This run uses the IHP SG13G2 PDK with a modified .lib file. The gates' delay, capacitance and power values were changed, so the results differ from those of the original IHP SG13G2. The other PDK files (.lef, .gds, wire RC) are unchanged.

**src/rtl/ifetch_queue.sv**
```systemverilog
// Instruction prefetch queue: sequential byte fetch through the
// memory arbiter into a small FIFO, with redirect support.
module ifetch_queue #(
  parameter int          M_WIDTH   = 8,
  parameter int          DEPTH     = 4,
  parameter logic [1:0]  MEM_ACC_8 = 2'b00
) (
  input  logic               clk,
  input  logic               rst,
  input  logic               flush,
  input  logic [M_WIDTH-1:0] flush_pc,
  output logic               mem_req,
  output logic [M_WIDTH-1:0] mem_addr,
  output logic               mem_we,
  output logic [1:0]         mem_width,
  output logic [M_WIDTH-1:0] mem_wdata,
  input  logic               mem_ready,
  input  logic [M_WIDTH-1:0] mem_rdata,
  output logic [M_WIDTH-1:0] instr,
  output logic [M_WIDTH-1:0] instr_pc,
  output logic               instr_valid,
  input  logic               instr_ready
);

  localparam int AW = (DEPTH > 1) ? $clog2(DEPTH) : 1;
  localparam int CW = AW + 1;

  localparam logic [CW-1:0]      FULL   = CW'(DEPTH);
  localparam logic [CW-1:0]      C_ONE  = CW'(1);
  localparam logic [AW-1:0]      P_ONE  = AW'(1);
  localparam logic [M_WIDTH-1:0] PC_ONE = M_WIDTH'(1);

  localparam logic [1:0] S_IDLE = 2'd0;
  localparam logic [1:0] S_REQ  = 2'd1;
  localparam logic [1:0] S_REL  = 2'd2;

  logic [1:0]         r_state;
  logic               r_req;
  logic [M_WIDTH-1:0] r_addr;
  logic [M_WIDTH-1:0] r_pc;
  logic               r_discard;
  logic [AW-1:0]      r_wr;
  logic [AW-1:0]      r_rd;
  logic [CW-1:0]      r_cnt;
  logic [M_WIDTH-1:0] r_data [DEPTH];
  logic [M_WIDTH-1:0] r_tag  [DEPTH];

  logic w_nempty;
  logic w_issue;
  logic w_push;
  logic w_pop;

  assign w_nempty = (r_cnt != '0);
  assign w_issue  = (r_state == S_IDLE)
                 && (r_cnt < FULL)
                 && !flush;
  assign w_push   = (r_state == S_REQ)
                 && mem_ready
                 && !r_discard
                 && !flush;
  assign w_pop    = w_nempty
                 && instr_ready
                 && !flush;

  assign mem_req     = r_req;
  assign mem_addr    = r_addr;
  assign mem_we      = 1'b0;
  assign mem_width   = MEM_ACC_8;
  assign mem_wdata   = '0;
  assign instr_valid = w_nempty;
  assign instr       = w_nempty ? r_data[r_rd] : '0;
  assign instr_pc    = w_nempty ? r_tag[r_rd]  : '0;

  // Arbiter handshake: one request in flight, always run to completion.
  always_ff @(posedge clk or negedge rst) begin
    if (!rst) begin
      r_state   <= S_IDLE;
      r_req     <= 1'b0;
      r_addr    <= '0;
      r_discard <= 1'b0;
    end else begin
      case (r_state)
        S_IDLE: begin
          if (w_issue) begin
            r_req   <= 1'b1;
            r_addr  <= r_pc;
            r_state <= S_REQ;
          end
        end
        S_REQ: begin
          if (mem_ready) begin
            r_req     <= 1'b0;
            r_discard <= 1'b0;
            r_state   <= S_REL;
          end else if (flush) begin
            r_discard <= 1'b1;
          end
        end
        S_REL: begin
          if (!mem_ready) begin
            r_state <= S_IDLE;
          end
        end
        default: begin
          r_req   <= 1'b0;
          r_state <= S_IDLE;
        end
      endcase
    end
  end

  // Fetch PC: redirect wins, otherwise advance on each kept byte.
  always_ff @(posedge clk or negedge rst) begin
    if (!rst) begin
      r_pc <= '0;
    end else if (flush) begin
      r_pc <= flush_pc;
    end else if (w_push) begin
      r_pc <= r_pc + PC_ONE;
    end
  end

  // Queue pointers and occupancy; a redirect empties the queue.
  always_ff @(posedge clk or negedge rst) begin
    if (!rst) begin
      r_wr  <= '0;
      r_rd  <= '0;
      r_cnt <= '0;
    end else if (flush) begin
      r_rd  <= r_wr;
      r_cnt <= '0;
    end else begin
      if (w_push) begin
        r_wr <= r_wr + P_ONE;
      end
      if (w_pop) begin
        r_rd <= r_rd + P_ONE;
      end
      case ({w_push, w_pop})
        2'b10:   r_cnt <= r_cnt + C_ONE;
        2'b01:   r_cnt <= r_cnt - C_ONE;
        default: r_cnt <= r_cnt;
      endcase
    end
  end

  // Queue storage; reads are masked to zero while empty.
  always_ff @(posedge clk) begin
    if (w_push) begin
      r_data[r_wr] <= mem_rdata;
      r_tag[r_wr]  <= r_addr;
    end
  end

endmodule
```
**config.mk**
```make
export PLATFORM = ihp-sg13g2
export DESIGN_NAME = ifetch_queue
export DESIGN_NICKNAME = d
export VERILOG_FILES = /design/src/rtl/ifetch_queue.sv
export SDC_FILE = /design/constraint.sdc
export NUM_CORES = 1
export LEC_CHECK = 0
export ABC_AREA = 1
export BUFFER_PORTS_ARGS = -buffer_cell sg13g2_buf_2
export CORE_MARGIN = 20
export CORE_UTILIZATION = 35
export DETAILED_ROUTE_END_ITERATION = 8
export GPL_ROUTABILITY_DRIVEN = 0
export LIB_FILES = /design/modified/sg13g2_stdcell_typ_1p20V_25C.lib
export PLACE_DENSITY = 0.61
export REMOVE_ABC_BUFFERS = 1
export SYNTH_ARGS = -nofsm -noshare
export SYNTH_HDL_FRONTEND = slang
export SYNTH_SLANG_ARGS = --single-unit
export TNS_END_PERCENT = 20
```
**constraint.sdc**
```tcl
create_clock -name clk -period 1.4 [get_ports clk]
set_input_delay 0.21 -clock clk [delete_from_list [all_inputs] [get_ports clk]]
set_output_delay 0.21 -clock clk [all_outputs]
set_load 0.02 [all_outputs]
```
**ihp-sg13g2_excerpts/config.mk**
```make
# From ihp-sg13g2/config.mk (excerpt)
# The design's config.mk overrides what is set with ?=.
export DONT_USE_CELLS += \
sg13g2_lgcp_1 \
sg13g2_sighold \
sg13g2_slgcp_1 \
sg13g2_dfrbp_2
export CORE_MARGIN ?= 17.5
export PLACE_DENSITY ?= 0.65
export MIN_ROUTING_LAYER    ?= Metal2
export MAX_ROUTING_LAYER    ?= Metal5
```
**ihp-sg13g2_excerpts/tech.lef**
```lef
# From ihp-sg13g2/lef/sg13g2_tech.lef (excerpt)
LAYER Metal2
  TYPE ROUTING ;
  DIRECTION VERTICAL ;
  PITCH 0.48 ;
  WIDTH 0.20 ;
END Metal2
LAYER Metal3
  TYPE ROUTING ;
  DIRECTION HORIZONTAL ;
  PITCH 0.42 ;
  WIDTH 0.20 ;
END Metal3
LAYER Metal4
  TYPE ROUTING ;
  DIRECTION VERTICAL ;
  PITCH 0.48 ;
  WIDTH 0.20 ;
END Metal4
LAYER Metal5
  TYPE ROUTING ;
  DIRECTION HORIZONTAL ;
  PITCH 0.42 ;
  WIDTH 0.20 ;
END Metal5
# From ihp-sg13g2/lef/sg13g2_stdcell.lef (excerpt)
SITE CoreSite
  CLASS CORE ;
  SIZE 0.48 BY 3.78 ;
END CoreSite
```
**ihp-sg13g2_excerpts/setRC.tcl**
```tcl
# From ihp-sg13g2/setRC.tcl (excerpt)
# kohm/um and pF/um, for estimates until the routed wires are extracted.
set_layer_rc -layer Metal2 -resistance 2.53519E-03 -capacitance 1.69121E-04
set_layer_rc -layer Metal3 -resistance 1.54329E-03 -capacitance 1.82832E-04
set_layer_rc -layer Metal4 -resistance 6.31424E-04 -capacitance 1.66454E-04
set_layer_rc -layer Metal5 -resistance 6.84051E-04 -capacitance 8.57431E-05
set_wire_rc -signal -resistance 2.07259E-03 -capacitance 1.73072E-04
set_wire_rc -clock -resistance 2.48603E-03 -capacitance 1.44812E-04
```
**ihp-sg13g2_excerpts/modified/cells.lib**
```liberty
/* modified .lib (not the original values) */
/* An excerpt, not the whole library; the values are the modified ones that the flow read. Cells:
   for some kinds of gate, the type with the most total area after synthesis of the first run. It
   also covers part of the worst setup path after layout of the first run. Delay tables are given
   for some arcs of that path, cut to the rows and columns near its slews and loads. Of an arc's
   conditions, only those that set its delay on the path are kept. The other tables are samples, cut
   to their first index points. Everything else is left out. */
/* /design/modified/sg13g2_stdcell_typ_1p20V_25C.lib (modified) */
library (sg13g2_stdcell_typ_1p20V_25C) {
  delay_model : table_lookup;
  capacitive_load_unit (1,pf);
  leakage_power_unit : "1pW";
  time_unit : "1ns";
  voltage_unit : "1V";
  nom_voltage : 1.2;
  power_lut_template (POWER_7x7ds1) {
    variable_1 : input_transition_time;
    variable_2 : total_output_net_capacitance;
  }
  lu_table_template (TIMING_DELAY_7x7ds1) {
    variable_1 : input_net_transition;
    variable_2 : total_output_net_capacitance;
  }
  power_lut_template (passive_POWER_7x1ds1) {
    variable_1 : input_transition_time;
  }
  cell (sg13g2_a21oi_1) {
    area : 9.072;
    cell_leakage_power : 195.756;
    pin (Y) {
      direction : "output";
      function : "!((A1*A2)+B1)";
      max_capacitance : 0.3;
      internal_power () {
        related_pin : "B1";
        rise_power (POWER_7x7ds1) {
          index_1 ("0.0186, 0.0966");
          index_2 ("0.001, 0.0234, 0.039");
          values ( \
            "0.00211659, 0.00253889, 0.00249994", \
            "0.00206049, 0.00230401, 0.00234934" \
          );
        }
      }
    }
    pin (A1) {
      direction : "input";
      capacitance : 0.0020796;
    }
    pin (A2) {
      direction : "input";
      capacitance : 0.00210415;
    }
    pin (B1) {
      direction : "input";
      capacitance : 0.00198602;
    }
  }
  cell (sg13g2_a21oi_2) {
    area : 14.5152;
    pin (Y) {
      direction : "output";
      function : "!((A1*A2)+B1)";
      max_capacitance : 0.6;
      timing () {
        related_pin : "A1";
        timing_sense : negative_unate;
        timing_type : combinational;
        cell_rise (TIMING_DELAY_7x7ds1) {
          index_1 ("0.0186, 0.0966");
          index_2 ("0.001, 0.0468");
          values ( \
            "0.0452506, 0.189231", \
            "0.0713358, 0.223547" \
          );
        }
      }
    }
    pin (A1) {
      direction : "input";
      capacitance : 0.004011;
    }
    pin (A2) {
      direction : "input";
      capacitance : 0.00419539;
    }
    pin (B1) {
      direction : "input";
      capacitance : 0.00389168;
    }
  }
  cell (sg13g2_buf_1) {
    area : 7.2576;
    cell_leakage_power : 194.158;
    pin (X) {
      direction : "output";
      function : "A";
      max_capacitance : 0.3;
    }
    pin (A) {
      direction : "input";
      capacitance : 0.00212759;
    }
  }
  cell (sg13g2_buf_16) {
    area : 45.36;
    pin (X) {
      direction : "output";
      function : "A";
      max_capacitance : 4.8;
      timing () {
        related_pin : "A";
        timing_sense : positive_unate;
        timing_type : combinational;
        cell_rise (TIMING_DELAY_7x7ds1) {
          index_1 ("0.0186, 0.0966");
          index_2 ("0.001, 0.3744");
          values ( \
            "0.0677232, 0.15723", \
            "0.113268, 0.204219" \
          );
        }
      }
    }
    pin (A) {
      direction : "input";
      capacitance : 0.0160269;
    }
  }
  cell (sg13g2_buf_8) {
    area : 23.5872;
    pin (X) {
      direction : "output";
      function : "A";
      max_capacitance : 2.4;
      timing () {
        related_pin : "A";
        timing_sense : positive_unate;
        timing_type : combinational;
        cell_fall (TIMING_DELAY_7x7ds1) {
          index_1 ("0.0186, 0.0966, 0.174");
          index_2 ("0.001, 0.1872, 0.312");
          values ( \
            "0.0762794, 0.155587, 0.198805", \
            "0.12124, 0.202011, 0.245302", \
            "0.151174, 0.234563, 0.277873" \
          );
        }
      }
    }
    pin (A) {
      direction : "input";
      capacitance : 0.00805183;
    }
  }
  cell (sg13g2_dfrbpq_1) {
    area : 48.9888;
    cell_leakage_power : 852.562;
    pin (Q) {
      direction : "output";
      function : "IQ";
      max_capacitance : 0.3;
    }
    pin (CLK) {
      direction : "input";
      capacitance : 0.00185569;
      internal_power () {
        rise_power (passive_POWER_7x1ds1) {
          index_1 ("0.0186, 0.0966");
          values ( \
            "0.0119305, 0.0115133" \
          );
        }
      }
    }
    pin (D) {
      direction : "input";
      capacitance : 0.000951145;
    }
    pin (RESET_B) {
      direction : "input";
      capacitance : 0.00340806;
    }
    ff (IQ,IQN) {
      clear : "RESET_B'";
      clocked_on : "CLK";
      next_state : "D";
    }
  }
  cell (sg13g2_dfrbpq_2) {
    area : 50.8032;
    pin (Q) {
      direction : "output";
      function : "IQ";
      max_capacitance : 0.6;
      timing () {
        related_pin : "CLK";
        timing_sense : non_unate;
        timing_type : rising_edge;
        cell_rise (TIMING_DELAY_7x7ds1) {
          index_1 ("0.0186, 0.0966, 0.174");
          index_2 ("0.001, 0.0468, 0.078");
          values ( \
            "0.167479, 0.239245, 0.282804", \
            "0.205028, 0.276785, 0.320311", \
            "0.230715, 0.302456, 0.345941" \
          );
        }
      }
    }
    pin (CLK) {
      direction : "input";
      capacitance : 0.00186197;
    }
    pin (D) {
      direction : "input";
      capacitance : 0.000953598;
    }
    pin (RESET_B) {
      direction : "input";
      capacitance : 0.00343758;
    }
    ff (IQ,IQN) {
      clear : "RESET_B'";
      clocked_on : "CLK";
      next_state : "D";
    }
  }
  cell (sg13g2_inv_1) {
    area : 5.4432;
    cell_leakage_power : 102.065;
    pin (Y) {
      direction : "output";
      function : "!(A)";
      max_capacitance : 0.3;
      timing () {
        related_pin : "A";
        timing_sense : negative_unate;
        timing_type : combinational;
        cell_rise (TIMING_DELAY_7x7ds1) {
          index_1 ("0.0186, 0.0966, 0.174");
          index_2 ("0.001, 0.0234");
          values ( \
            "0.0193308, 0.0798031", \
            "0.0374434, 0.119736", \
            "0.0464917, 0.151368" \
          );
        }
      }
    }
    pin (A) {
      direction : "input";
      capacitance : 0.0028101;
    }
  }
  cell (sg13g2_mux2_1) {
    area : 18.144;
    cell_leakage_power : 371.972;
    pin (X) {
      direction : "output";
      function : "(!S*A0)+(S*A1)";
      max_capacitance : 0.3;
      timing () {
        related_pin : "S";
        timing_sense : negative_unate;
        timing_type : combinational;
        when : "(A0 * !A1)";
        cell_fall (TIMING_DELAY_7x7ds1) {
          index_1 ("0.0186, 0.0966");
          index_2 ("0.001, 0.0234");
          values ( \
            "0.203752, 0.300885", \
            "0.252828, 0.349856" \
          );
        }
      }
    }
    pin (A0) {
      direction : "input";
      capacitance : 0.00219663;
    }
    pin (A1) {
      direction : "input";
      capacitance : 0.00227884;
    }
    pin (S) {
      direction : "input";
      capacitance : 0.00398974;
    }
  }
  cell (sg13g2_nand2_1) {
    area : 7.2576;
    cell_leakage_power : 163.304;
    pin (Y) {
      direction : "output";
      function : "!(A*B)";
      max_capacitance : 0.3;
      timing () {
        related_pin : "A";
        timing_sense : negative_unate;
        timing_type : combinational;
        cell_rise (TIMING_DELAY_7x7ds1) {
          index_1 ("0.0186, 0.0966");
          index_2 ("0.001, 0.0234");
          values ( \
            "0.0245354, 0.0938091", \
            "0.047202, 0.139874" \
          );
        }
      }
    }
    pin (A) {
      direction : "input";
      capacitance : 0.00204901;
    }
    pin (B) {
      direction : "input";
      capacitance : 0.00211447;
    }
  }
  cell (sg13g2_nor2_1) {
    area : 7.2576;
    cell_leakage_power : 93.7036;
    pin (Y) {
      direction : "output";
      function : "!(A+B)";
      max_capacitance : 0.3;
      internal_power () {
        related_pin : "B";
        rise_power (POWER_7x7ds1) {
          index_1 ("0.0186, 0.0966");
          index_2 ("0.001, 0.0234");
          values ( \
            "0.00199674, 0.00237021", \
            "0.00192217, 0.00214379" \
          );
        }
      }
    }
    pin (A) {
      direction : "input";
      capacitance : 0.00218929;
    }
    pin (B) {
      direction : "input";
      capacitance : 0.00210172;
    }
  }
  cell (sg13g2_nor2_2) {
    area : 10.8864;
    pin (Y) {
      direction : "output";
      function : "!(A+B)";
      max_capacitance : 0.3;
      timing () {
        related_pin : "B";
        timing_sense : negative_unate;
        timing_type : combinational;
        cell_fall (TIMING_DELAY_7x7ds1) {
          index_1 ("0.0186, 0.0966");
          index_2 ("0.001, 0.0234, 0.039");
          values ( \
            "0.0189668, 0.045706, 0.0624527", \
            "0.037088, 0.0835678, 0.105062" \
          );
        }
      }
    }
    pin (A) {
      direction : "input";
      capacitance : 0.00417839;
    }
    pin (B) {
      direction : "input";
      capacitance : 0.00403511;
    }
  }
  cell (sg13g2_o21ai_1) {
    area : 9.072;
    cell_leakage_power : 297.604;
    pin (Y) {
      direction : "output";
      function : "!((A1+A2)*B1)";
      max_capacitance : 0.3;
      timing () {
        related_pin : "A1";
        timing_sense : negative_unate;
        timing_type : combinational;
        cell_rise (TIMING_DELAY_7x7ds1) {
          index_1 ("0.0186, 0.0966");
          index_2 ("0.001, 0.0234, 0.039");
          values ( \
            "0.0775361, 0.259407, 0.383941", \
            "0.110604, 0.296997, 0.42186" \
          );
        }
      }
    }
    pin (A1) {
      direction : "input";
      capacitance : 0.00256238;
    }
    pin (A2) {
      direction : "input";
      capacitance : 0.00253886;
    }
    pin (B1) {
      direction : "input";
      capacitance : 0.00243932;
    }
  }
  cell (sg13g2_tiehi) {
    area : 7.2576;
    cell_leakage_power : 81.8732;
    pin (L_HI) {
      direction : "output";
      function : "1";
    }
  }
  cell (sg13g2_xnor2_1) {
    area : 14.5152;
    cell_leakage_power : 327.209;
    pin (Y) {
      direction : "output";
      function : "!(A^B)";
      max_capacitance : 0.3;
      timing () {
        related_pin : "A";
        timing_sense : non_unate;
        timing_type : combinational;
        cell_rise (TIMING_DELAY_7x7ds1) {
          index_1 ("0.0186, 0.0966, 0.174");
          index_2 ("0.001, 0.0234");
          values ( \
            "0.0745227, 0.255389", \
            "0.112255, 0.299459", \
            "0.135695, 0.337523" \
          );
        }
      }
    }
    pin (A) {
      direction : "input";
      capacitance : 0.00444121;
    }
    pin (B) {
      direction : "input";
      capacitance : 0.00401976;
    }
  }
}
```
Results with the modified .lib:
### Word level (Yosys, flattened, before mapping)

Memories as Yosys holds them, arrays and structs flattened.
Index checks and enable logic that the tools add are counted.
W data, S select, Z words.

| word-level totals | value |
|---|---|
| output and inout bits | 37 |
| flip-flop bits (word level) | 27 |
| word-level logic and storage cells | 64 |
| RAM bits | 64 |
| input bits | 21 |
| memories kept | 2 |

Memories:

| memory | depth | bits a word | read ports | clocked after memory_dff | wr ports | line | RTL |
|---|---|---|---|---|---|---|---|
| r_data | 4 | 8 | 1 | 0 | 1 | 45 | `logic [M_WIDTH-1:0] r_data [DEPTH];` |
| r_tag | 4 | 8 | 1 | 0 | 1 | 46 | `logic [M_WIDTH-1:0] r_tag [DEPTH];` |

| cells by class | value |
|---|---|
| bitwise logic cells | 2 |
| eq/ne operators | 7 |
| reductions and logical operators | 20 |
| add/sub/neg operators | 5 |
| mux-type cells | 19 |
| order comparisons | 1 |

Operators by type and width:

| cell | count |
|---|---|
| $mux W8 | 4 |
| $mux W2 | 5 |
| $add A8 B1 Y8 const B | 1 |
| $logic_and A1 B1 Y1 | 7 |
| $mux W1 | 6 |
| $ne A2 B2 Y1 const B | 3 |
| $pmux W2 S3 | 1 |
| $pmux W3 S2 | 1 |
| $reduce_and A2 Y1 | 3 |
| $reduce_and A3 Y1 | 2 |
| $reduce_bool A2 Y1 | 3 |
| $reduce_bool A3 Y1 | 2 |
| $add A2 B1 Y2 const B | 2 |
| $eq A2 B1 Y1 const B | 2 |
| $eq A2 B2 Y1 const B | 2 |
| $add A3 B1 Y3 const B | 1 |
| $lt A3 B3 Y1 const B | 1 |
| $mux W3 | 1 |
| $pmux W1 S3 | 1 |
| $sub A3 B1 Y3 const B | 1 |
| $logic_not A1 Y1 | 2 |
| $logic_not A2 Y1 | 1 |
| $not A1 Y1 | 2 |

### Depth between registers and ports, before layout

Gate-level depths: netlist of the first run.

| logic depth | value |
|---|---|
| depth after elaboration | 7 |
| mapped depth | 11 |
| depth with buffers taken out | 11 |

### Worst setup path before layout of the first run

Ideal clock, no wire load.

| timing | value |
|---|---|
| path kind | register to output |
| start point | reg r_rd[0] |
| end point | out instr_pc[5] |
| cell stages (with the launch flop) | 6 |
| required time | 1190 ps |
| arrival | 923 ps |
| slack | 267 ps |
| path buffers | 2 |
| cells stage by stage | dfrbpq_1 > buf_1 > buf_1 > mux2_1 > a21oi_1 > nor2_1 |

| between the ends | value |
|---|---|
| cells in the longest elaborated chain, start to end | 2 |

Ends and longest elaborated chain:

| item | line | RTL |
|---|---|---|
| start, declared | 43 | `logic [AW-1:0] r_rd;` |
| start signal, assigned | 130 | `r_rd <= r_wr;` |
| start signal, assigned | 137 | `r_rd <= r_rd + P_ONE;` |
| $mem_v2 Z4 W8 | - |  |
| $mux W8 | 72 | `assign instr_pc = w_nempty ? r_tag[r_rd] : '0;` |
| end, declared | 20 | `output logic [M_WIDTH-1:0] instr_pc,` |

No other way between the ends.

### Worst setup path after layout of the first run

| timing | value |
|---|---|
| start point | reg r_rd[0] |
| end point | out instr[4] |

| between the ends | value |
|---|---|
| cells in the longest elaborated chain, start to end | 2 |

Ends and longest elaborated chain:

| item | line | RTL |
|---|---|---|
| $mem_v2 Z4 W8 | - |  |
| $mux W8 | 71 | `assign instr = w_nempty ? r_data[r_rd] : '0;` |
| end, declared | 19 | `output logic [M_WIDTH-1:0] instr,` |

No other way between the ends.

### Use of the excerpt's cells after synthesis of the first run

Cells by type:

| cell type | count | total area (sq um) |
|---|---|---|
| dfrbpq_1 | 91 | 4458.0 |
| nor2_1 | 129 | 936.2 |
| a21oi_1 | 67 | 607.8 |
| a21oi_2 | 29 | 420.9 |
| mux2_1 | 16 | 290.3 |
| inv_1 | 41 | 223.2 |
| buf_1 | 21 | 152.4 |
| buf_8 | 6 | 141.5 |
| nor2_2 | 13 | 141.5 |
| nand2_1 | 15 | 108.9 |
| o21ai_1 | 9 | 81.6 |
| xnor2_1 | 4 | 58.1 |
| tiehi | 1 | 7.3 |
| other types (14) | 53 | 556.7 |
| all cells | 495 | 8184.4 |

### Slew, load and delay along the final worst setup path of the first run

Loads are pin plus wire capacitance. Wire resistance can move a delay away from a plain table lookup.

| start of the path | value |
|---|---|
| path kind | register to output |
| clock arrival at the launching flip-flop | 0.3554 ns |

Arcs:

| cell type | pins | transitions | wire delay to the input (ns) | input slew (ns) | fanout | load (pF) | arc delay (ns) | arrival at the output (ns) |
|---|---|---|---|---|---|---|---|---|
| dfrbpq_2 | CLK->Q | rise->rise | 0.0000 | 0.0348 | 5 | 0.0353 | 0.2287 | 0.5841 |
| buf_16 | A->X | rise->rise | 0.0006 | 0.0821 | 6 | 0.0649 | 0.1200 | 0.7047 |
| buf_16 | A->X | rise->rise | 0.0011 | 0.0384 | 8 | 0.0412 | 0.0887 | 0.7945 |
| mux2_1 | S->X | rise->fall | 0.0008 | 0.0298 | 1 | 0.0087 | 0.2442 | 1.0395 |
| a21oi_2 | A1->Y | fall->rise | 0.0001 | 0.0738 | 1 | 0.0052 | 0.0774 | 1.1171 |
| nor2_2 | B->Y | rise->fall | 0.0000 | 0.0530 | 1 | 0.0091 | 0.0398 | 1.1569 |
| buf_8 | A->X | fall->fall | 0.0001 | 0.0306 | 1 | 0.0228 | 0.0924 | 1.2494 |

| at the end point | value |
|---|---|
| arrival | 1.2497 ns |
| required time | 1.1900 ns |
| slack | -0.0597 ns |

Results with the modified .lib:
==> flow_metrics.env, run 1 <==
export IMPL_yosysTopAreaCell="dfrbpq_1"
export IMPL_ant_nets=0
export IMPL_dp_hpwl_mm=11.46
export IMPL_drt_first_pass_iters=4
export IMPL_drv_slew=0
export IMPL_fin_crit_ns=1.460
export IMPL_drtIter0Drc=143
export IMPL_grt_util_metal2_pct=13.57
export IMPL_grt_pass1_wl_mm=23.69
export IMPL_htree_levels=4
export IMPL_slew_headroom_pct=90.81
export IMPL_leakage_nw=1199
export IMPL_cts_buffers=17
export IMPL_critPathLaunchType="flip-flop"
export IMPL_synth_area_top_cells="dfrbpq_1, nor2_1, a21oi_1, a21oi_2, mux2_1"
export IMPL_portBuffers=46
export IMPL_hold_class="in2reg"
export IMPL_status="finished, violations left"
export IMPL_worstSetupPathType="reg2out"
export IMPL_drive_gt1_share_pct=23.48
export IMPL_syn_inst=495
export IMPL_cp_end_kind="primary output"
export IMPL_p_sw_mw=2.730
export IMPL_initial_core_util_pct=36.37
export IMPL_synth_most_common_cell="nor2_1"
export IMPL_vias=3568
export IMPL_arrival_ns=1.25
export IMPL_grt_use_metal4_pct=0
export IMPL_grt_overflow=0
export IMPL_synthTopCellsByCount="nor2_1, dfrbpq_1, a21oi_1, inv_1, a21oi_2"
export IMPL_dieArea_um2=37220
export IMPL_antenna_found_initial=0
export IMPL_cts_sinks=91
export IMPL_std_cell_rows=39
export IMPL_grt_usage_pct=5.632
export IMPL_syn_cell_area_um2=8185
export IMPL_netlist_area_leader_share_pct=54.47
export IMPL_internal_power_mw=8.502
export IMPL_synth_seq_area_share_pct=54.47
export IMPL_ir_worst_vdd_mv=10.55
export IMPL_r2r_slack_ns=0.17
export IMPL_clock_skew_final_ns=0.01594
export IMPL_nets=674
export IMPL_drv_fanout=1
export IMPL_ios=58
export IMPL_max_cap_violations=0
export IMPL_via_per_inst=5.439
export IMPL_violations="fanout limit, setup timing"
export IMPL_drt_total_wl_mm=14.87
export IMPL_cts_hold_buf=0
export IMPL_rsz0062_at_grt="true"
export IMPL_postPlaceCellArea_um2=9255
export IMPL_grt_pass1_vias=3771
export IMPL_tap_cells=0
export IMPL_synth_seq_cells=91
export IMPL_grt_max_degree=17
export IMPL_period_share_pct=104.3
export IMPL_drc=0
export IMPL_holdWs_ns=0.04638
export IMPL_yosysWarnings=1
export IMPL_antenna_cells=0
export IMPL_cp_required_ns=1.19
export IMPL_synthDistinctLibCells=27
export IMPL_dieWidth_um=192.9
export IMPL_final_hold_violation_count=0
export IMPL_clk_latency_ns=0.36
export IMPL_top_usage_layer="Metal2"
export IMPL_cts_tree="done"
export IMPL_cp_max_fo=8
export IMPL_clockBufferDepth=2
export IMPL_placed_cells=632
export IMPL_syn_to_final_growth_pct=26.25
export IMPL_p_clk_share_pct=19.5
export IMPL_root_buffer="buf_8"
export IMPL_ys_flop_type="dfrbpq_1"
export IMPL_worst_slew_pin_slew_ns=0.2305
export IMPL_setup_viol_count_final=15
export IMPL_worst_slack_ns=-0.05970
export IMPL_pwr_share_comb_pct=27.7
export IMPL_sw_frac_of_total_pct=24.30
export IMPL_powerDensity_nw_per_um2=1087
export IMPL_die_height_um=192.9
export IMPL_syn_avg_cell_area_um2=16.53
export IMPL_fmax_mhz=685.1
export IMPL_clkTransAtPathRegs_ns=0.03
export IMPL_seqPwrFrac_pct=52.8
export IMPL_avgRoutedWirePerCell_um=22.67
export IMPL_coreArea_um2=22500
export IMPL_stdcell_count=656
export IMPL_use_metal3_pct=9.403
export IMPL_final_cell_area_um2=10330
-- path summary, 6_finish.rpt --
check                        startpoint           end  cells after the start
min reg2reg                r_data[3][2]  r_data[3][2]                      2
min                           mem_ready    r_state[0]                      2
max in group asynchronous           rst   mem_addr[4]                      2
max reg2reg                  r_state[0]  r_data[0][0]                      9
max                             r_rd[0]      instr[4]                      6
min in group asynchronous           rst       r_pc[6]                      1
-- cell families after synthesis --
group	after synthesis	synth area share (%)
flops	91	54.47
mux	16	3.547
other cells	2	0.1774
compound gates	117	15.27
xor+xnor	4	0.7094
buf+inv	77	7.360
simple gates	188	18.47
-- sequential cells by signal (all words and copies together), names as in the netlist --
signal / flops
r_state: 2
mem_addr: 8
r_tag: 32
r_rd: 2
mem_req: 1
r_wr: 2
r_discard: 1
r_pc: 8
r_cnt: 3
r_data: 32
-- through the flow --
| step | total power, mW | worst slack, ns | TNS [ns] | util [%] |
|---|---|---|---|---|
| 6_report | 11.23 | -0.05970 | -0.5396 | 45.92 |
| 5_1_grt | 11.86 | -0.1505 | -2.046 | 45.92 |
| 2_1_floorplan | 7.591 | 0.03960 | 0 | - |
| 3_5_place_dp | 8.761 | 0.1417 | 0 | 41.13 |
| 3_3_place_gp | 8.687 | 0.1479 | 0 | 41.13 |
| 4_1_cts | 11.28 | -0.07839 | -0.8916 | 45.69 |
-- layout by cell type (no fill, tap or decap) --
cell | netlist | layout
a21o_1 | 1 | 1
a221oi_1 | 2 | 2
buf_1 | 21 | 37
buf_8 | 6 | 9
dfrbpq_1 | 91 | 90
nor3_2 | 5 | 7
a22oi_1 | 9 | 9
inv_4 | 2 | 3
xnor2_1 | 4 | 4
nand2b_1 | 2 | 2
buf_16 | 0 | 19
nor2_2 | 13 | 18
tiehi | 1 | 64
o21ai_1 | 9 | 9
dfrbpq_2 | 0 | 1
nor3_1 | 18 | 16
nand2_2 | 1 | 1
a21oi_1 | 67 | 57
buf_2 | 7 | 53
nand2_1 | 15 | 15
buf_4 | 0 | 4
nor2_1 | 129 | 124
nor4_1 | 1 | 1
a21oi_2 | 29 | 39
nand3b_1 | 1 | 1
tielo | 1 | 11
inv_1 | 41 | 40
nor2b_1 | 2 | 2
mux2_1 | 16 | 16
nand3_1 | 1 | 1
-- critical path: stages (launching register included) --
cell	delay (ns)
dfrbpq_2	0.23
buf_16	0.12
buf_16	0.09
mux2_1	0.24
a21oi_2	0.08
nor2_2	0.04
buf_8	0.09
-- what timing repair did --
action | in CTS | in global routing
setup buffers | 2 | 0
resized for setup | 31 | 7
pin swaps | 3 | 2
setup endpoints to repair | 17 | 17
-- layer usage --
metal	part of all wire (%)	wire length [um]
Metal2	53	7931
Metal3	46	6770
Metal5	0	0
Metal4	1.1	167
-- power groups by stage --
| stage | combinational (mW) | clock [mW] | sequential, mW |
|---|---|---|---|
| 3_3_place_gp | 2.75 | 0 | 5.93 |
| 2_1_floorplan | 1.66 | 0 | 5.93 |
| 3_5_place_dp | 2.80 | 0 | 5.96 |
| 6_report | 3.11 | 2.19 | 5.93 |
| 5_1_grt | 3.53 | 2.32 | 6.02 |
| 4_1_cts | 3.13 | 2.23 | 5.93 |
-- area by class of cell --
class,instances,area [um2]
Clock buffer,22,785.6
Multi-Input combinational cell,325,3197
Sequential cell,91,4460
Timing Repair Buffer,100,1096
Inverter,43,250.4
Fill cell,1323,12170
Tie cell,75,544.3
Note: power is estimated with default switching activity, not from simulation.
==> run 2: changes to the inputs <==
- SETUP_SLACK_MARGIN: default -> 0.2
- SKIP_CTS_REPAIR_TIMING: default -> 1
Results with the modified .lib:
==> run 2 against run 1 <==
Against the previous run: the run still ends with fanout limit, setup timing unresolved; critical path depth did not move; non-clock buffer count is 1 lower; first-iteration DRC count fell by 8.4%; worst hold slack better by 0.0036 ns; sequential share of layout area shrank 2.1 points; core utilization rose by 2.4 points.
==> flow_metrics.env, run 2 (synthesized netlist as in run 1, its figures left out) <==
export IMPL_syn_to_final_growth_pct=32.83
export IMPL_clkTransAtPathRegs_ns=0.03
export IMPL_setup_viol_count_final=15
export IMPL_dieWidth_um=192.9
export IMPL_stdcell_count=655
export IMPL_ir_worst_vdd_mv=10.81
export IMPL_dp_hpwl_mm=11.46
export IMPL_rsz0062_at_grt="true"
export IMPL_largestRegisters="r_data: 32 flops, r_tag: 32 flops"
export IMPL_nets=673
export IMPL_final_cell_area_um2=10870
export IMPL_portBuffers=46
export IMPL_grt_max_degree=17
export IMPL_p_sw_mw=2.816
export IMPL_clockBufferDepth=2
export IMPL_avgRoutedWirePerCell_um=23.09
export IMPL_antenna_cells=0
export IMPL_worst_slew_pin_slew_ns=0.4068
export IMPL_violations="fanout limit, setup timing"
export IMPL_ios=58
export IMPL_reg2reg_from="r_state[0]"
export IMPL_cp_required_ns=1.19
export IMPL_hold_class="in2reg"
export IMPL_fin_crit_ns=1.472
export IMPL_final_hold_violation_count=0
export IMPL_drt_first_pass_iters=4
export IMPL_power_mw=11.48
export IMPL_clock_skew_final_ns=0.02639
export IMPL_vias=3536
export IMPL_wl_metal4_um=147
export IMPL_powerDensity_nw_per_um2=1056
export IMPL_antenna_found_initial=0
export IMPL_die_height_um=192.9
export IMPL_holdPathEnd="r_state[0]"
export IMPL_drive_gt1_share_pct=30.69
export IMPL_cts_tree="done"
export IMPL_wl_metal2_mm=8.225
export IMPL_max_cap_violations=0
export IMPL_drtIter0Drc=131
export IMPL_worst_slack_ns=-0.07207
export IMPL_rr_worst_depth=9
export IMPL_period_share_pct=105.1
export IMPL_root_buffer="buf_8"
export IMPL_status="finished, violations left"
export IMPL_dieArea_um2=37220
export IMPL_final_common_cell="nor2_1"
export IMPL_metal3_length_mm=6.749
export IMPL_placed_cells=632
export IMPL_cp_end_kind="primary output"
export IMPL_htree_levels=4
export IMPL_mostFrequentLayoutCells="nor2_1, dfrbpq_1, tiehi"
export IMPL_worstSetupPathType="reg2out"
export IMPL_drv_slew=0
export IMPL_max_stage_delay_ns=0.23
export IMPL_worstHoldPathCells=2
export IMPL_ant_nets=0
export IMPL_r2r_end="r_tag[0][7]"
export IMPL_grt_pass1_vias=3742
export IMPL_crit_path_frequent_cell="buf_16"
export IMPL_hold_start="mem_ready"
export IMPL_cts_buffers=17
export IMPL_drv_fanout=1
export IMPL_cts_sinks=91
export IMPL_postPlaceCellArea_um2=9255
export IMPL_p_clk_share_pct=19.0
export IMPL_grt_pass1_wl_mm=23.29
export IMPL_seqPwrFrac_pct=51.9
export IMPL_clk_latency_ns=0.37
export IMPL_drc=0
export IMPL_std_cell_rows=39
export IMPL_coreArea_um2=22500
export IMPL_pwr_share_comb_pct=29.1
export IMPL_via_per_inst=5.398
export IMPL_grt_usage_pct=5.542
export IMPL_cp_slowest_cell="dfrbpq_2"
export IMPL_slew_headroom_pct=83.77
export IMPL_critPathLaunchType="flip-flop"
export IMPL_tap_cells=0
export IMPL_final_util_pct=48.31
export IMPL_sw_frac_of_total_pct=24.53
export IMPL_fmax_mhz=679.3
export IMPL_place_ws_ns=0.1417
export IMPL_grt_overflow=0
export IMPL_cp_cell_sequence="buf_16 > buf_16 > mux2_1 > a21oi_2 > nor2_2 > buf_8"
export IMPL_drt_total_wl_mm=15.12
export IMPL_internal_power_mw=8.661
export IMPL_leakage_nw=1189
export IMPL_cp_max_fo=8
export IMPL_arrival_ns=1.26
export IMPL_r2r_slack_ns=0.09
export IMPL_initial_core_util_pct=36.37
## run 2: cell types whose count changed in the layout (fill, tap and decap cells not counted), moves of 4 or more
| cell | before | now |
|---|---|---|
| a21oi_2 | 39 | 55 |
| nor2_2 | 18 | 43 |
| buf_1 | 37 | 30 |
| buf_16 | 19 | 23 |
| buf_8 | 9 | 25 |
| nor2_1 | 124 | 99 |
| a21oi_1 | 57 | 41 |
| buf_2 | 53 | 41 |
## run 2: worst max-delay path by stage
stage	from	slack [ns]	endpoint
after floorplan	r_state[0]	0.04	r_data[2][0]
after global placement	flush	0.15	r_tag[0][4]
after detailed placement	flush	0.14	r_tag[0][4]
after CTS	r_rd[0]	-0.21	instr[6]
after global routing	r_rd[0]	-0.15	instr_pc[0]
final	r_rd[0]	-0.07	instr[4]
## run 2: per-stage QoR
step / hold slack, ns / TNS [ns]
2_1_floorplan: 0.2634 / 0
3_3_place_gp: 0.2758 / 0
3_5_place_dp: 0.2781 / 0
4_1_cts: 0.02476 / -2.896
5_1_grt: 0.03905 / -2.184
6_report: 0.04995 / -0.7732
## run 2: area by class of cell
cell class / instances / area [um2]
inverters: 43 / 250.4
flip-flops and latches: 91 / 4462
multi-input cells: 325 / 3364
clock buffers: 22 / 785.6
repair buffers: 99 / 1466
tie cells: 75 / 544.3
fillers: 1268 / 11630
## run 2: critical path, delay by kind of cell (launching register included)
kind	cells	cell delay [ns]
simple gates	1	0.04
buf+inv	3	0.31
mux	1	0.23
flops	1	0.23
compound gates	1	0.09
## run 2: routing by layer
| layer | vias to the layer above | track usage, % | part of all wire, % |
|---|---|---|---|
| Metal1 | 1935 | - | - |
| Metal2 | 1578 | 13.40 | 54 |
| Metal3 | 23 | 9.215 | 45 |
| Metal4 | 0 | 0 | 0.97 |
| Metal5 | - | 0 | 0 |
## run 2: power by group through the flow
| stage | registers, mW | logic, mW | clock network [mW] |
|---|---|---|---|
| 6_report | 5.95 | 3.34 | 2.19 |
| 5_1_grt | 6.04 | 3.74 | 2.32 |
| 4_1_cts | 5.93 | 2.82 | 2.23 |
| 3_5_place_dp | 5.96 | 2.80 | 0 |
| 3_3_place_gp | 5.93 | 2.75 | 0 |
| 2_1_floorplan | 5.93 | 1.66 | 0 |
==> run 3: changes to the inputs <==
- HOLD_SLACK_MARGIN: default -> 0.06
Results with the modified .lib:
==> run 3 against run 2 <==
Against the previous run: combinational power barely moved; via count rose by 0.48%; die area did not move; clock-buffer cell count did not move; sequential power barely moved; non-clock buffer count rose by 5; clock skew barely moved; first-iteration DRC count rose by 11%; highest routed layer unchanged; total power barely moved; the flow still finishes with violations (fanout limit, setup timing).
==> flow_metrics.env, run 3 (synthesized netlist as in run 1, its figures left out) <==
export IMPL_crit_buf_inv=3
export IMPL_worstHoldPathCells=3
export IMPL_via_per_inst=5.383
export IMPL_ios=58
export IMPL_final_hold_violation_count=0
export IMPL_dp_hpwl_mm=11.46
export IMPL_cp_required_ns=1.19
export IMPL_grt_util_metal2_pct=13.40
export IMPL_dieWidth_um=192.9
export IMPL_path_delay_family="buffers and inverters"
export IMPL_rr_worst_depth=9
export IMPL_final_common_cell="nor2_1"
export IMPL_period_share_pct=105.1
export IMPL_nets=678
export IMPL_hold_start="flush_pc[6]"
export IMPL_drv_fanout=1
export IMPL_leakage_nw=1187
export IMPL_grt_usage_pct=5.542
export IMPL_portBuffers=46
export IMPL_ant_nets=0
export IMPL_reg2reg_from="r_state[0]"
export IMPL_root_buffer="buf_8"
export IMPL_cp_end_kind="primary output"
export IMPL_ir_worst_vdd_mv=10.38
export IMPL_clock_skew_final_ns=0.02629
export IMPL_cts_tree="done"
export IMPL_holdPathEnd="r_pc[6]"
export IMPL_worst_slack_ns=-0.07076
export IMPL_cts_sinks=91
export IMPL_fmax_mhz=679.9
export IMPL_hold_class="in2reg"
export IMPL_worstSetupPathType="reg2out"
export IMPL_cp_slowest_cell="dfrbpq_2"
export IMPL_slew_headroom_pct=83.81
export IMPL_coreArea_um2=22500
export IMPL_htree_levels=4
export IMPL_clkTransAtPathRegs_ns=0.03
export IMPL_placed_cells=632
export IMPL_avgRoutedWirePerCell_um=23.01
export IMPL_top_usage_layer="Metal2"
export IMPL_grt_max_degree=17
export IMPL_fin_crit_ns=1.471
export IMPL_multi_input_area_um2=3364
export IMPL_largestRegisters="r_data: 32 flops, r_tag: 32 flops"
export IMPL_r2r_slack_ns=0.08
export IMPL_vias=3553
export IMPL_max_cap_violations=0
export IMPL_cp_max_fo=8
export IMPL_clk_latency_ns=0.37
export IMPL_antenna_cells=0
export IMPL_drtIter0Drc=145
export IMPL_grt_pass1_wl_mm=23.29
export IMPL_grt_use_metal4_pct=0
export IMPL_critPathLaunchType="flip-flop"
export IMPL_arrival_ns=1.26
export IMPL_tap_cells=0
export IMPL_setup_viol_count_final=15
export IMPL_die_height_um=192.9
export IMPL_grt_overflow=0
export IMPL_syn_to_final_growth_pct=33.83
export IMPL_status="finished, violations left"
export IMPL_antenna_found_initial=0
export IMPL_dieArea_um2=37220
export IMPL_max_stage_delay_ns=0.23
export IMPL_drc=0
export IMPL_cp_cell_sequence="buf_16 > buf_16 > mux2_1 > a21oi_2 > nor2_2 > buf_8"
export IMPL_r2r_end="r_tag[0][7]"
export IMPL_stdcell_count=660
export IMPL_clockBufferDepth=2
export IMPL_violations="fanout limit, setup timing"
export IMPL_grt_pass1_vias=3742
export IMPL_mostFrequentLayoutCells="nor2_1, dfrbpq_1, tiehi"
export IMPL_crit_path_frequent_cell="buf_16"
export IMPL_std_cell_rows=39
export IMPL_use_metal3_pct=9.215
export IMPL_drt_first_pass_iters=4
export IMPL_drt_total_wl_mm=15.19
export IMPL_seq_area_um2=4462
export IMPL_initial_core_util_pct=36.37
export IMPL_n_fill_cell=1256
export IMPL_setup_tns_ns=-0.7651
export IMPL_cts_buffers=17
export IMPL_drive_gt1_share_pct=30.45
export IMPL_powerDensity_nw_per_um2=1048
export IMPL_drv_slew=0
export IMPL_worst_slew_pin_slew_ns=0.4060
export IMPL_rsz0062_at_grt="true"
[run 3: power by group]
part           total [mW]  internal, mW  switching [mW]
combinational        3.35          1.63            1.72
clock                2.18          1.50           0.688
sequential           5.95          5.55           0.402
[run 3: tightest hold or removal path, cell delays in order]
cell and delay, ns:
buf_2 0.06, a22oi_1 0.06, o21ai_1 0.04
[run 3: how the worst max path moves through the flow]
stage | slack (ns) | startpoint | to | depth (start not counted)
floorplan | 0.04 | r_state[0] | r_data[2][0] | 7
global placement | 0.15 | flush | r_tag[0][4] | 9
detailed placement | 0.14 | flush | r_tag[0][4] | 9
CTS | -0.21 | r_rd[0] | instr[6] | 8
global route | -0.15 | r_rd[0] | instr_pc[0] | 5
finish | -0.07 | r_rd[0] | instr[4] | 6
[run 3: cell type report]
class	count	share of cell area, %
flip-flops and latches	91	40.73
multi-input cells	325	30.71
repair buffers	104	14.13
clock buffers	22	7.172
tie cells	75	4.969
inverters	43	2.286
[run 3: through the flow]
| stage | util (%) | cell area [um2] | setup slack [ns] | power, mW | hold WS, ns |
|---|---|---|---|---|---|
| floorplan | - | 8357 | 0.03960 | 7.591 | 0.2634 |
| global placement | 41.13 | 9255 | 0.1479 | 8.687 | 0.2758 |
| detailed placement | 41.13 | 9255 | 0.1417 | 8.761 | 0.2781 |
| CTS | 44.62 | 10040 | -0.2133 | 10.97 | 0.02476 |
| global route | 48.68 | 10950 | -0.1547 | 12.11 | 0.06319 |
| finish | 48.68 | 10950 | -0.07076 | 11.48 | 0.08003 |
[run 3: layer usage]
metal   share of wire, %  routed length [um]
Metal2                54                8269
Metal3                44                6748
Metal4               1.1                 171
Metal5                 0                   0
